## src/rtl/boa_mem_arbiter.sv

```systemverilog
// boa_mem_arbiter
// ---------------
// Shares a single memory / peripheral bus port between two requesters:
// port 0 (instruction fetch) and port 1 (data load/store). An idle bus is
// granted combinationally in the same cycle. A transaction that does not
// complete in its first cycle locks the bus to its port until m_ready.
//
// Build option:
//   BOA_ARB_ROUND_ROBIN_EN  undefined -> conflicts always go to port 1
//                           defined   -> conflicts go to the port that did
//                                        not complete the last transaction
//
// Ports:
//   clk                system clock, rising edge
//   rst                asynchronous active-low reset
//   pN_re              port N read request
//   pN_we[3:0]         port N byte write enables
//   pN_addr[29:0]      port N word address (byte address [31:2])
//   pN_wdata[31:0]     port N write data
//   pN_rdata[31:0]     port N read data (m_rdata broadcast)
//   pN_ready           port N transaction complete
//   m_re/m_we/m_addr/m_wdata   shared bus request, from the granted port
//   m_rdata/m_ready            shared bus response

module boa_mem_arbiter (
  input  logic        clk,
  input  logic        rst,
  input  logic        p0_re,
  input  logic [3:0]  p0_we,
  input  logic [29:0] p0_addr,
  input  logic [31:0] p0_wdata,
  output logic [31:0] p0_rdata,
  output logic        p0_ready,
  input  logic        p1_re,
  input  logic [3:0]  p1_we,
  input  logic [29:0] p1_addr,
  input  logic [31:0] p1_wdata,
  output logic [31:0] p1_rdata,
  output logic        p1_ready,
  output logic        m_re,
  output logic [3:0]  m_we,
  output logic [29:0] m_addr,
  output logic [31:0] m_wdata,
  input  logic [31:0] m_rdata,
  input  logic        m_ready
);

  localparam logic [1:0] IDLE  = 2'd0;
  localparam logic [1:0] LOCK0 = 2'd1;
  localparam logic [1:0] LOCK1 = 2'd2;

  logic [1:0] state_q, state_d;
  logic       p0_req, p1_req;
  logic       gnt_valid;
  logic       gnt_port;
  logic       conflict_winner;

  assign p0_req = p0_re | (p0_we != 4'b0000);
  assign p1_req = p1_re | (p1_we != 4'b0000);

`ifdef BOA_ARB_ROUND_ROBIN_EN
  // Port that completed the most recent transaction; resets to port 0 so
  // the first conflict goes to port 1, matching the fixed-priority build.
  logic last_q, last_d;

  assign last_d = (gnt_valid && m_ready) ? gnt_port : last_q;

  always_ff @(posedge clk or negedge rst) begin
    if (!rst) begin
      last_q <= 1'b0;
    end else begin
      last_q <= last_d;
    end
  end

  assign conflict_winner = ~last_q;
`else
  assign conflict_winner = 1'b1;
`endif

  // Grant selection. A locked state overrides any request pattern, so a
  // requester that drops its request mid-transaction keeps the bus anyway.
  always_comb begin
    gnt_valid = 1'b0;
    gnt_port  = 1'b0;
    case (state_q)
      LOCK0: begin
        gnt_valid = 1'b1;
        gnt_port  = 1'b0;
      end
      LOCK1: begin
        gnt_valid = 1'b1;
        gnt_port  = 1'b1;
      end
      default: begin
        if (p0_req && p1_req) begin
          gnt_valid = 1'b1;
          gnt_port  = conflict_winner;
        end else if (p1_req) begin
          gnt_valid = 1'b1;
          gnt_port  = 1'b1;
        end else if (p0_req) begin
          gnt_valid = 1'b1;
          gnt_port  = 1'b0;
        end
      end
    endcase
  end

  // Bus mux; drive zeros when nothing is granted so the bus sits quiet.
  always_comb begin
    m_re    = 1'b0;
    m_we    = 4'b0000;
    m_addr  = 30'd0;
    m_wdata = 32'd0;
    if (gnt_valid) begin
      if (gnt_port) begin
        m_re    = p1_re;
        m_we    = p1_we;
        m_addr  = p1_addr;
        m_wdata = p1_wdata;
      end else begin
        m_re    = p0_re;
        m_we    = p0_we;
        m_addr  = p0_addr;
        m_wdata = p0_wdata;
      end
    end
  end

  assign p0_rdata = m_rdata;
  assign p1_rdata = m_rdata;
  assign p0_ready = m_ready & gnt_valid & ~gnt_port;
  assign p1_ready = m_ready & gnt_valid &  gnt_port;

  // Lock only when the granted transaction did not finish this cycle; a
  // completion returns to IDLE so the next cycle re-arbitrates with no gap.
  always_comb begin
    state_d = state_q;
    case (state_q)
      IDLE: begin
        if (gnt_valid && !m_ready) begin
          state_d = gnt_port ? LOCK1 : LOCK0;
        end
      end
      LOCK0, LOCK1: begin
        if (m_ready) begin
          state_d = IDLE;
        end
      end
      default: state_d = IDLE;
    endcase
  end

  always_ff @(posedge clk or negedge rst) begin
    if (!rst) begin
      state_q <= IDLE;
    end else begin
      state_q <= state_d;
    end
  end

endmodule

```

## config.mk

```make
export PLATFORM = ihp-sg13g2
export DESIGN_NAME = boa_mem_arbiter
export DESIGN_NICKNAME = d
export VERILOG_FILES = /design/src/rtl/boa_mem_arbiter.sv
export SDC_FILE = /design/constraint.sdc
export NUM_CORES = 1
export LEC_CHECK = 0
export ABC_AREA = 1
export ABC_CLOCK_PERIOD_IN_PS = 1000
export BUFFER_PORTS_ARGS = -buffer_cell sg13g2_buf_2
export CAP_MARGIN = 20
export CORE_AREA = 18 18 118 121
export CTS_BUF_LIST = sg13g2_buf_8
export CTS_CLUSTER_SIZE = 4
export DETAILED_ROUTE_END_ITERATION = 7
export DIE_AREA = 0 0 136 139
export PLACE_DENSITY_LB_ADDON = 0.1
export SYNTH_ARGS = -nofsm -noshare
export SYNTH_HDL_FRONTEND = slang
export SYNTH_SLANG_ARGS = --single-unit
```

## constraint.sdc

```tcl
create_clock -name clk -period 1 [get_ports clk]
set_input_delay 0.05 -clock clk [delete_from_list [all_inputs] [get_ports clk]]
set_output_delay 0.05 -clock clk [all_outputs]
set_load 0.01 [all_outputs]
```

; Word level (Yosys, flattened, before mapping)
; Cells that the tools add are included.
[classes]
reduce_logical = 8
bitwise = 6
eq_ne = 4
muxes = 19
[ops]
columns = op, n
row1 = 32-bit two-way mux, 2
row2 = 30-bit two-way mux, 2
row3 = 1-bit two-way mux, 8
row4 = 4-bit two-way mux, 2
row5 = 4-bit nonzero test, 2
row6 = 2-bit two-way mux, 3
row7 = 2-bit one-hot mux with 2 select lines, 1
row8 = 1-bit bitwise AND, 3
row9 = 2-bit by 1-bit == test with 1-bit output (second input constant), 1
row10 = 2-bit == test (second input constant), 1
row11 = 1-bit logical AND, 2
row12 = 2-bit logical NOT, 1
row13 = 2-bit by 1-bit inequality test with 1-bit output (second input constant), 1
row14 = 2-bit inequality test (second input constant), 1
row15 = 1-bit OR, 2
row16 = 1-bit one-hot mux with 2 select lines, 1
row17 = 2-bit AND reduction, 1
row18 = 2-bit OR reduction, 1
row19 = 1-bit logical NOT, 1
row20 = 1-bit inverter, 1
[totals]
inputBits = 169
output_inout_bits = 133
register_bits = 2

; Longest topological paths before layout
; Gate-level depths: netlist (run 1).
[depth]
ltp_word = 9
depth_mapped = 9
depth_no_buf = 8

; Worst setup path after synthesis (run 1)
; OpenSTA, ideal clock, no wires.
[synth_timing]
kind = reg-to-output
startpoint = reg state_q[0]
endpoint = out m_addr[0]
t_arrival_ns = 0.797
setup_slack_ns = 0.153
path_stages_with_launch = 8
required_time_ns = 0.950
cell_sequence = dfrbpq_1 > xnor2_1 > nor2b_1 > nand2_1 > buf_8 > buf_8 > o21ai_1 > a21oi_2
[synth_between]
elab_chain_cells = 4
[synth_rtl]
columns = item, line_no
row1 = start: declaration, 52  ; logic [1:0] state_q, state_d;
row2 = start signal: assignment, 159  ; state_q <= state_d;
row3 = 2-bit == test / 2-bit by 1-bit == test with 1-bit output (equally long branches), 86  ; case (state_q)
row4 = 1-bit one-hot mux with 2 select lines / 2-bit OR reduction (equally long branches), --
row5 = 30-bit two-way mux / 1-bit two-way mux (equally long branches), "117, 86"
row6 = 30-bit two-way mux *, 116  ; if (gnt_valid) begin
row7 = end: declaration, 42  ; output logic [29:0] m_addr,
; Every way passes the cells marked *; elsewhere a longest branch is shown, timed or not.

; Worst setup path after layout (run 1)
[layout_timing]
startpoint = reg state_q[0]
endpoint = out m_wdata[1]
[layout_between]
elab_chain_cells = 4
[layout_rtl]
columns = item, line_no
row1 = 2-bit == test / 2-bit by 1-bit == test with 1-bit output (equally long branches), 86
row2 = 1-bit one-hot mux with 2 select lines / 2-bit OR reduction (equally long branches), --
row3 = 32-bit two-way mux / 1-bit two-way mux (equally long branches), "117, 86"
row4 = 32-bit two-way mux *, 116
row5 = end: declaration, 43  ; output logic [31:0] m_wdata,
; Marks and branches as above.

==> results, run 1 <==
- The setup-violating endpoint count in the final report is 67.
- In this run the worst path has a maximum fanout of 7.
- The share of total power in the clock network is 0.238.
- Routability-driven placement finished with a final weighted congestion of 0.587.
- The area share of the largest cell type after synthesis is 0.265.
- For this run, the number of Yosys warnings is 1.
- The area added between synthesis and finish is 52.4%.
- The arrival time reported for the critical path endpoint is 1.09 ns.
- In this run the horizontal extent of the chip is 136 µm.
- The via density per instance is 4.64.
- After synthesis, the mean cell area works out to 10.8 µm².
- The largest registers in the layout are state_q: 2 flops.
- The number of nets with antenna violations after detailed routing is 0.
- The fraction of final layout cells sized beyond drive strength 1 is 0.624.
- For the pin with the worst max-slew slack, the measured transition is 0.125 ns.
- Of all cell types, the one taking the most synthesized area is a21oi_2.
- The first-pass iteration count of the detailed router is 4.
- After detailed placement, the total cell area comes to 4740 µm².
- The maximum clock insertion buffer count is 2.
- The register bit total from synthesis is 2.
- The part of the cycle the worst path needs is 1.14.
- After detailed routing, the number of remaining DRC violations is 0.
- The worst setup path is launched from a flip-flop.
- From bottom edge to top edge, the die measures 139 µm.
- On the final layout, the worst clock skew is 0.00116 ns.
- The worst-case IR drop observed on VDD is 4.25 mV.
- Of the total power, the share spent switching nets is 0.329.
- The TritonCTS buffer count is 3.
- In the layout the commonest cells are 220 x buf_2, 68 x inv_1, 66 x o21ai_1, 62 x a21oi_2, 39 x buf_1.
- In the global route stage, Metal4 resource usage came out at 0.000484.
- The internal power component is 0.759 mW.
- The worst-case setup slack after placement is -0.0518 ns.
- The number of max-fanout violations in the final report is 0.
- The combinational power share is 0.651.
- In this run the count of I/O pins placed on the die edge is 302.
- After clock tree synthesis, the clock-pin slew on the worst setup and hold paths is 0.02 ns.
- The post-DP HPWL is 10.2 mm.
- The run finished, with violations left.
- The number of nets at the end of the flow is 689.
- Synthesis produced a netlist with a net count of 485.
- The flip-flop count of the largest register after layout is 2.
- The worst path required time is 0.95 ns.
- In this run the most used layer during global routing was Metal2.
- The repair_antennas step left the layout with diodes totalling 0.
- The number of antenna violations at the first check in global routing is 0.
- The number of standard-cell rows in the floorplan is 27.
- Static timing analysis puts the maximum clock frequency at 0.879 GHz.
- Headroom to the max-slew limit came out at 0.950.
- The worst path in the final design needs a cycle of 1.14 ns, including I/O delays and setup.
- The number of I/O port buffers is 205.
- The die covers 18900 µm².
- The detailed router placed 2404 vias in this run.
- TritonCTS built the clock tree.
- The power per cell area is 219 nW/µm².
- In the global route stage, overall resource usage came out at 0.0776.
- The global-route wire length before repair is 16.8 mm.
- For this block, the routed nets add up to 11.5 mm of wire.
- The number of global-route vias before repair came to 2480.
- By area the synthesized netlist is led by a21oi_2 26%, o21ai_1 18%, buf_1 14%.
- The initial DRC count is 115.
- The checks that failed: setup timing.
- The final hold violation count is 0.
- The finished cells cover 5180 µm².
- The sequential-to-total area share from yosys stat is 0.0288.
- The tree built by TritonCTS fans out to 2 sinks.
- Summing every instance area after synthesis gives 3400 µm².
- Setup slack on the critical path of the routed design comes to -0.137 ns.
- The register with the most flip-flops is state_q.
- In the global route stage, Metal3 resource usage came out at 0.116.
- At the later pin of the worst-skew pair, clock insertion delay measures 0.12 ns.
- For this floorplan the total number of well-tap instances is 0.
- The sequential fraction of design power is 0.111.
- In this run the number of H-tree levels came out at 1.
- The initial standard-cell utilization of the core is 0.335.
- The post-synthesis cell type count is 20.
- The leading cell type in the layout, fill and taps excluded is buf_2.
- Across all hold checks on the routed design, the worst slack comes to 0.0981 ns.
- Entering global routing, the biggest net connects 9 pins.
- The global routing usage on Metal2 is 0.202.
- The classification of the worst setup path is reg2out.
- The worst setup path is captured at a primary output.
- The static leakage is 350 nW.
- The area of the placeable core is 10100 µm².
- The root buffer cell is buf_8.
- The final max-slew violation count was 0.
- Setup repair after global routing could not meet its margin everywhere.
- The average detailed-routed wire length per instance is 22.2 µm.
- The tightest min-delay check is of the in2async type.
- The max-cap violation count is 0.
- Buffers inserted to repair hold after CTS numbered 0.
- The switching power of the nets is 0.372 mW.
- Summed over all layers, the global routing overflow is 0.
- Synthesis produced a netlist whose cell count is 316.
==> cell usage after synthesis (all sizes together) <==
cell type,n
a21oi,62
and3,1
buf,86
dfrbpq,2
inv,71
mux2,2
nand2,11
nand2b,1
nand3,4
nand4,1
nor2,4
nor2b,3
nor3,1
o21ai,66
xnor2,1
==> kinds of logic (layout without fill, tap and decap cells) <==
| family | Yosys count | after routing | share of synthesized area |
|---|---|---|---|
| AND/OR/NAND/NOR | 26 | 26 | 0.0662 |
| buffers and inverters | 157 | 359 | 0.449 |
| AO/OA/AOI/OAI | 128 | 128 | 0.441 |
| multiplexers | 2 | 2 | 0.0107 |
| flip-flops | 2 | 2 | 0.0288 |
| XOR/XNOR | 1 | 1 | 0.00427 |
==> what timing repair did <==
item,4_1_cts,5_1_grt
pin swaps,8,2
gates resized for setup,23,10
setup buffers,28,4
endpoints found under the setup margin,69,71
==> per-stage QoR <==
step / utilization / power [mW] / cells / TNS, ns
2_1_floorplan: - / 0.525 / 316 / 0
3_3_place_gp: 0.468 / 0.770 / 490 / -0.568
3_5_place_dp: 0.468 / 0.778 / 490 / -1.57
4_1_cts: 0.507 / 1.12 / 518 / -5.69
5_1_grt: 0.511 / 1.21 / 518 / -13.47
6_report: 0.511 / 1.13 / 518 / -7.02
==> power groups by stage <==
stage | sequential (mW) | clock, mW | combinational, mW
2_1_floorplan | 0.122 | 0 | 0.403
3_3_place_gp | 0.123 | 0 | 0.647
3_5_place_dp | 0.123 | 0 | 0.656
4_1_cts | 0.125 | 0.273 | 0.722
5_1_grt | 0.125 | 0.281 | 0.806
6_report | 0.125 | 0.270 | 0.737
==> layout make-up <==
type	instances	area, µm²
clock buffers	3	70.8
fillers	649	4960
inverters	71	392
multi-input cells	157	1790
flip-flops and latches	2	102
repair buffers	285	2830
==> final timing paths <==
check	from	endpoint	slack, ns	depth (start not counted)
hold / removal	rst	state_q[1]	0.1	1
min in group clk	m_ready	state_q[1]	0.10	2
max in group asynchronous	rst	state_q[0]	0.88	1
setup / recovery	state_q[0]	m_wdata[1]	-0.14	9
hold reg to reg	state_q[0]	state_q[0]	0.42	3
setup reg to reg	state_q[0]	state_q[0]	-0.11	11
==> layer usage <==
metal | wire length [µm] | vias up
Metal1 | - | 1343
Metal2 | 6690 | 1045
Metal3 | 4730 | 16
Metal4 | 81 | 0
Metal5 | 0 | -
==> worst max-delay path, cell delays in order (launching register included) <==
cell	delay, ns
dfrbpq_2	0.20
xnor2_1	0.11
buf_1	0.09
nor2b_2	0.10
nand2_2	0.07
buf_4	0.10
buf_2	0.10
o21ai_1	0.06
a21oi_2	0.05
buf_2	0.09
(Power assumes the default switching activity.)
==> inputs of run 2 (changes only) <==
--- a/config.mk
+++ b/config.mk
@@ -11,3 +11,3 @@
 export CAP_MARGIN = 20
-export CORE_AREA = 18 18 118 121
+export CORE_AREA = 18 18 123 126
 export CTS_BUF_LIST = sg13g2_buf_8
@@ -15,3 +15,3 @@
 export DETAILED_ROUTE_END_ITERATION = 7
-export DIE_AREA = 0 0 136 139
+export DIE_AREA = 0 0 141 144
 export PLACE_DENSITY_LB_ADDON = 0.1
==> constraint.sdc (replaced) <==
create_clock -name clk -period 1 [get_ports clk]
set_input_delay 0.2 -clock clk [delete_from_list [all_inputs] [get_ports clk]]
set_output_delay 0.2 -clock clk [all_outputs]
set_load 0.01 [all_outputs]
==> run 2 against run 1 <==
Against the previous run:
- core utilization up 1.3 points
- sequential power about the same
- the flow still finishes with violations (setup timing)
- sequential share of layout area down 0.21 points
- critical path type is now in2out
- wire length up 4.4%
- non-clock buffer count up 3
- clock power up 2%
==> results, run 2 (same netlist as run 1, synthesis figures left out) <==
- The largest driver fanout on the critical path is 6 (was 7).
- The final cell area excluding filler cells is 5800 µm² (was 5180 µm²).
- The number of nets with antenna violations after detailed routing was 0 (unchanged).
- The non-filler instance count after layout is 521 (was 518).
- The share of the core filled with cells is 0.523 (was 0.511).
- The count of inserted antenna diode cells is 0 (unchanged).
- Unrepaired setup endpoints after global routing: yes (unchanged).
- The placed instance area was 4880 µm² (was 4740 µm²).
- The count of unresolved DRC violations after routing is 0 (unchanged).
- The final worst setup slack is -0.270 ns (was -0.137 ns).
- The maximum clock skew at final layout is 0.000840 ns (was 0.00116 ns).
- The maximum number of pins on one net before global-route repair is 9 (unchanged).
- The classification of the worst setup path is in2out (was reg2out).
- The endpoint kind of the worst setup timing path is a primary output (unchanged).
- The routability-driven placement congestion ratio is 0.594 (was 0.587).
- The leading cell type in the layout, fill and taps excluded was buf_2 (unchanged).
- The static leakage came to 393 nW (was 350 nW).
- The average detailed-routed wire length per instance is 23.1 µm (was 22.2 µm).
- The part of the cycle the worst path needs is 1.27 (was 1.14).
- The transition at the pin with the smallest max-transition slack is 0.125 ns (about the same).
- The register with the most flip-flops is state_q (unchanged).
- The post-DP HPWL is 10.3 mm (was 10.2 mm).
- The total die area is 20300 µm² (was 18900 µm²).
- The number of nets at the end of the flow was 692 (was 689).
- The initial standard-cell utilization of the core was 0.307 (was 0.335).
- The CTS tree is done (unchanged).
- The root buffer cell is buf_8 (unchanged).
- The maximum frequency from static timing analysis was 0.787 GHz (was 0.879 GHz).
- The register-to-register path setup slack is 0.01 ns (was -0.11 ns).
- The flip-flop count of the largest register after layout is 2 (unchanged).
- The number of standard-cell rows in the floorplan is 28 (was 27).
- The cell with the largest stage delay on the worst path is buf_2 (was dfrbpq_2).
- The deepest level of the CTS H-tree was 1 (unchanged).
- The TritonCTS buffer count came to 3 (unchanged).
- The routed wire length came to 12.0 mm (was 11.5 mm).
- The area added between synthesis and finish is 70.6% (was 52.4%).
- The maximum clock insertion buffer count is 2 (unchanged).
- The path category of the worst min-delay check is in2reg (was in2async).
- The number of I/O port buffers is 205 (unchanged).
- The initial DRC count is 91 (was 115).
- The number of sinks on the clock net is 2 (unchanged).
- The headroom to the max-slew limit was 0.950 (about the same).
- The number of max-fanout violations in the final report is 0 (unchanged).
- The setup-violating endpoint count in the final report came to 70 (was 67).
- Biggest regs: state_q: 2 flops (unchanged).
- The global routing usage on Metal2 came to 0.191 (was 0.202).
- The overall via count from detail_route is 2439 (was 2404).
- The Metal4 layer usage reported by global route was 0.000669 (was 0.000484).
- The clock network latency to the later pin of the worst-skew pair is 0.12 ns (about the same).
- The number of global-route vias before repair is 2514 (was 2480).
- The worst vdd rail ir drop is 2.88 mV (was 4.25 mV).
- The number of hold-repair buffers added at the cts stage is 0 (unchanged).
- The area of the placeable core is 11100 µm² (was 10100 µm²).
- The final max-slew violation count is 0 (unchanged).
- The first-pass iteration count of the detailed router is 4 (unchanged).
- The minimum clock period after layout is 1.27 ns (was 1.14 ns).
- The most used routing layer in global routing is Metal2 (unchanged).
- Failing checks: setup timing (unchanged).
- The all-layer global routing usage is 0.0740 (was 0.0776).
- The width of the chip is 141 µm (was 136 µm).
- Commonest cells after routing, fill and taps aside: 210 x buf_2, 66 x inv_1, 66 x o21ai_1, 62 x a21oi_2, 36 x buf_1 (was 220 x buf_2, 68 x inv_1, 66 x o21ai_1, 62 x a21oi_2, 39 x buf_1).
- The final hold violation count came to 0 (unchanged).
- The global-route wire length before repair was 17.2 mm (was 16.8 mm).
- The number of tap cells added at floorplan came to 0 (unchanged).
- The via density per instance came to 4.68 (was 4.64).
- The number of buffers and inverters on the critical path was 7 (was 4).
- The max-cap violation count is 0 (unchanged).
- The clock transition time at the flip-flop clock pins of the worst setup and hold paths is 0.02 ns (about the same).
- The vertical die dimension is 144 µm (was 139 µm).
- The final total power came to 1.16 mW (was 1.13 mW).
- The leftover overflow at the end of global routing came to 0 (unchanged).
- The nature of the critical path startpoint was an input port (was flip-flop).
- The worst-case setup slack after placement is -0.312 ns (was -0.0518 ns).
- The cell count after placement was 494 (was 490).
- The delay of the slowest cell on the worst path was 0.10 ns (was 0.20 ns).
- The arrival time reported for the critical path endpoint came to 1.07 ns (was 1.09 ns).
- The number of antenna violations at the first check in global routing came to 0 (unchanged).
- The worst path required time was 0.80 ns (was 0.95 ns).
- The most frequent cell on the critical path is nand2_2 (was buf_2).
- Outcome: finished, violations left (unchanged).
- The family with the most delay on the worst path is buffers and inverters (unchanged).
- Ordered cell list for the critical path: buf_16, inv_8, nand3_1, nor2b_2, nand2_2, nand2_2, buf_8, buf_2, buf_8, buf_1, nand2_2, o21ai_1, buf_2 (was xnor2_1, buf_1, nor2b_2, nand2_2, buf_4, buf_2, o21ai_1, a21oi_2, buf_2).
- The I/O pin total was 302 (unchanged).
- The Metal3 global-route usage is 0.112 (was 0.116).
- The power per cell area is 201 nW/µm² (was 219 nW/µm²).
- The fraction of final layout cells sized beyond drive strength 1 is 0.641 (was 0.624).
[run 2: cell types whose count changed in the layout (fill, tap and decap cells not counted), sizes merged]
cell | before | now
buf | 288 | 291
[run 2: timing repair]
action,CTS,global route
endpoints found under the setup margin,70,70
endpoints found under the hold margin,0,0
setup buffers,10,14
gates cloned,0,0
resized for setup,33,31
pin swaps,8,10
[run 2: final timing paths]
path	from	endpoint	cells past startpoint
max in group asynchronous	rst	state_q[0]	1
max reg2reg	state_q[1]	state_q[0]	9
max	p1_we[3]	m_we[0]	13
min in group asynchronous	rst	state_q[1]	1
min	m_ready	state_q[1]	2
min reg2reg	state_q[1]	state_q[1]	3
[run 2: metal layers]
metal	routed length (µm)	share of wire
Metal5	0	0
Metal4	107	0.0089
Metal3	5150	0.43
Metal2	6760	0.56
[run 2: cell type report]
type | count | area (µm²)
timing repair buffer | 288 | 3380
clock buffer | 3 | 70.8
multi-input combinational | 157 | 1800
sequential | 2 | 102
fill | 678 | 5280
inverter | 71 | 439
[run 2: through the flow]
step | hold WS, ns | setup TNS [ns]
floorplan | 0.282 | -0.0786
global placement | 0.360 | -17.91
detailed placement | 0.361 | -18.70
CTS | 0.240 | -17.61
global route | 0.247 | -20.69
finish | 0.246 | -16.00
[run 2: power breakdown]
group | internal (mW) | total [mW] | switching (mW)
Clock | 0.219 | 0.276 | 0.0563
Sequential | 0.120 | 0.126 | 0.00624
Combinational | 0.443 | 0.761 | 0.318
Total | 0.782 | 1.16 | 0.380
==> inputs of run 3 (changes only) <==
- ABC_CLOCK_PERIOD_IN_PS: 1000 -> 1190
- clock period: 1 -> 1.19 ns (I/O delays scaled with it)
==> run 3 against run 2 <==
Against the previous run:
- die area is the same
- final cell count rose by 0.96%
- sequential cell count is the same
- clock-buffer cell count is the same
- hold slack improved by 0.040 ns
- final area rose by 0.88%
- critical endpoint is now m_addr[21]
- the flow still finishes with violations (setup timing)
==> results, run 3 (same netlist as run 1, synthesis figures left out) <==
- Outcome: finished, violations left (unchanged).
- Failing checks: setup timing (unchanged).
- The deepest level of the CTS H-tree is 1 (unchanged).
- The static leakage was 386 nW (was 393 nW).
- The transition at the pin with the smallest max-transition slack is 0.118 ns (was 0.125 ns).
- The final max-slew violation count is 0 (unchanged).
- The worst vdd rail ir drop was 2.48 mV (was 2.88 mV).
- The sum of Metal3 wire segment lengths after detailed routing is 4.80 mm (was 5.15 mm).
- The initial standard-cell utilization of the core is 0.307 (unchanged).
- The power per cell area is 163 nW/µm² (was 201 nW/µm²).
- The filler cell count is 685 (was 678).
- The maximum clock insertion buffer count is 2 (unchanged).
- The part of the cycle the worst path needs is 1.14.
- The first-pass iteration count of the detailed router was 4 (unchanged).
- The switching power of the nets is 0.310 mW (was 0.380 mW).
- The initial DRC count came to 104 (was 91).
- The average detailed-routed wire length per instance came to 22.9 µm (was 23.1 µm).
- The wire length on Metal2 is 7.18 mm (was 6.76 mm).
- The number of nets at the end of the flow was 697 (was 692).
- The sequential fraction of design power was 0.109 (was 0.108).
- The number of hold-repair buffers added at the cts stage came to 0 (unchanged).
- The share of total power in the clock network is 0.239 (was 0.237).
- The minimum clock period after layout is 1.36 ns.
- The I/O pin total came to 302 (unchanged).
- The source of the worst register-to-register timing path is state_q[1] (unchanged).
- The vertical die dimension was 144 µm (unchanged).
- The nature of the critical path startpoint is an input port (unchanged).
- The TritonCTS buffer count was 3 (unchanged).
- The leftover overflow at the end of global routing is 0 (unchanged).
- The number of max-fanout violations in the final report came to 0 (unchanged).
- The number of global-route vias before repair is 2531 (was 2514).
- The overall via count from detail_route came to 2425 (was 2439).
- The CTS tree is done (unchanged).
- The number of standard-cell rows in the floorplan is 28 (unchanged).
- The leading cell type in the layout, fill and taps excluded is buf_2 (unchanged).
- The root buffer cell is buf_8 (unchanged).
- The endpoint kind of the worst setup timing path is a primary output (unchanged).
- Biggest regs: state_q: 2 flops (unchanged).
- The area of the placeable core came to 11100 µm² (unchanged).
- The share of the core filled with cells was 0.528 (was 0.523).
- The clock transition time at the flip-flop clock pins of the worst setup and hold paths was 0.02 ns (about the same).
- The origin of the worst setup path is p1_re (was p1_we[3]).
- The internal power component is 0.646 mW (was 0.782 mW).
- The classification of the worst setup path is in2out (unchanged).
- The maximum number of pins on one net before global-route repair is 9 (unchanged).
- The final worst setup slack came to -0.169 ns (was -0.270 ns).
- The max-cap violation count came to 0 (unchanged).
- The fraction of final layout cells sized beyond drive strength 1 is 0.633 (was 0.641).
- The count of unresolved DRC violations after routing is 0 (unchanged).
- The number of antenna violations at the first check in global routing is 0 (unchanged).
- The total die area is 20300 µm² (unchanged).
- The setup TNS is -9.30 ns (was -16.00 ns).
- The maximum frequency from static timing analysis is 0.736 GHz.
- The routed wire length is 12.0 mm (about the same).
- The headroom to the max-slew limit is 0.953 (was 0.950).
- The area added between synthesis and finish is 72.1% (was 70.6%).
- The maximum clock skew at final layout is 0.000748 ns (was 0.000840 ns).
- The register with the most flip-flops is state_q (unchanged).
- The all-layer global routing usage is 0.0741 (was 0.0740).
- The number of sinks on the clock net is 2 (unchanged).
- The path category of the worst min-delay check is in2async (was in2reg).
- The number of I/O port buffers is 205 (unchanged).
- The via density per instance was 4.61 (was 4.68).
- Unrepaired setup endpoints after global routing: yes (unchanged).
- The routability-driven placement congestion ratio is 0.560 (was 0.594).
- The global-route wire length before repair came to 17.3 mm (was 17.2 mm).
- The switching share of power was 0.324 (was 0.327).
- The final hold violation count is 0 (unchanged).
- The setup-violating endpoint count in the final report was 69 (was 70).
- The total Metal4 wirelength after detailed routing was 49 µm (was 107 µm).
- The width of the chip was 141 µm (unchanged).
- Commonest cells after routing, fill and taps aside: 209 x buf_2, 67 x inv_1, 66 x o21ai_1, 62 x a21oi_2, 40 x buf_1 (was 210 x buf_2, 66 x inv_1, 66 x o21ai_1, 62 x a21oi_2, 36 x buf_1).
- The arrival time reported for the critical path endpoint came to 1.12 ns (was 1.07 ns).
- The flip-flop count of the largest register after layout is 2 (unchanged).
- The combinational power share is 0.651 (was 0.654).
- The clock network latency to the later pin of the worst-skew pair was 0.12 ns (about the same).
- The number of nets with antenna violations after detailed routing is 0 (unchanged).
- The count of inserted antenna diode cells came to 0 (unchanged).
- The post-DP HPWL came to 10.4 mm (was 10.3 mm).
- The largest driver fanout on the critical path is 8 (was 6).
- The worst path required time is 0.95 ns (was 0.80 ns).
- The number of tap cells added at floorplan is 0 (unchanged).
## run 3: routing by layer
metal   up-vias  share of wire  GRT usage
Metal2     1042           0.60      0.195
Metal5        -              0          0
Metal4        0         0.0041   0.000446
Metal1     1365              -          -
Metal3       18           0.40      0.110
## run 3: final cells by class
class                           instances  area (µm²)  share of cell area
Clock buffer                            3        70.8              0.0121
Sequential cell                         2        99.8              0.0171
Multi-Input combinational cell        157        1800               0.308
Inverter                               71         415              0.0711
Timing Repair Buffer                  293        3460               0.591
## run 3: stage by stage
| stage | hold WS, ns | setup WS [ns] | area [µm²] | power (mW) | instances |
|---|---|---|---|---|---|
| 2_1_floorplan | 0.319 | 0.0844 | 3400 | 0.441 | 316 |
| 3_3_place_gp | 0.406 | -0.200 | 4820 | 0.654 | 496 |
| 3_5_place_dp | 0.408 | -0.299 | 4830 | 0.660 | 497 |
| 4_1_cts | 0.284 | -0.155 | 5590 | 0.943 | 518 |
| 5_1_grt | 0.291 | -0.239 | 5850 | 1.02 | 526 |
| 6_report | 0.286 | -0.169 | 5850 | 0.955 | 526 |
## run 3: path summary, 6_finish.rpt
path	endpoint	slack, ns	cells past startpoint
worst min register to register	state_q[0]	0.42	3
worst max-delay path	m_addr[21]	-0.17	12
worst max register to register	state_q[0]	0.06	11
min in group clk	state_q[1]	0.29	2
max in group asynchronous	state_q[0]	0.88	1
worst min-delay path	state_q[1]	0.29	1
## run 3: critical path: stages
cell     delay (ns)
buf_16         0.06
inv_8          0.02
nand3_1        0.09
nor2b_2        0.08
buf_2          0.10
nand2_2        0.08
buf_8          0.11
buf_1          0.08
buf_8          0.08
o21ai_1        0.05
a21oi_2        0.05
buf_2          0.09
## run 3: power groups by stage
| stage | Sequential, mW | Clock (mW) | Combinational [mW] |
|---|---|---|---|
| 2_1_floorplan | 0.103 | 0 | 0.338 |
| 3_3_place_gp | 0.103 | 0 | 0.551 |
| 3_5_place_dp | 0.103 | 0 | 0.556 |
| 4_1_cts | 0.104 | 0.230 | 0.608 |
| 5_1_grt | 0.105 | 0.236 | 0.675 |
| 6_report | 0.104 | 0.229 | 0.622 |
## run 3: timing repair
| item | CTS | global route |
|---|---|---|
| setup endpoints to repair | 70 | 70 |
| hold endpoints to repair | 0 | 0 |
| pin swaps | 7 | 7 |
| setup buffers | 20 | 9 |
| gates resized for setup | 59 | 22 |
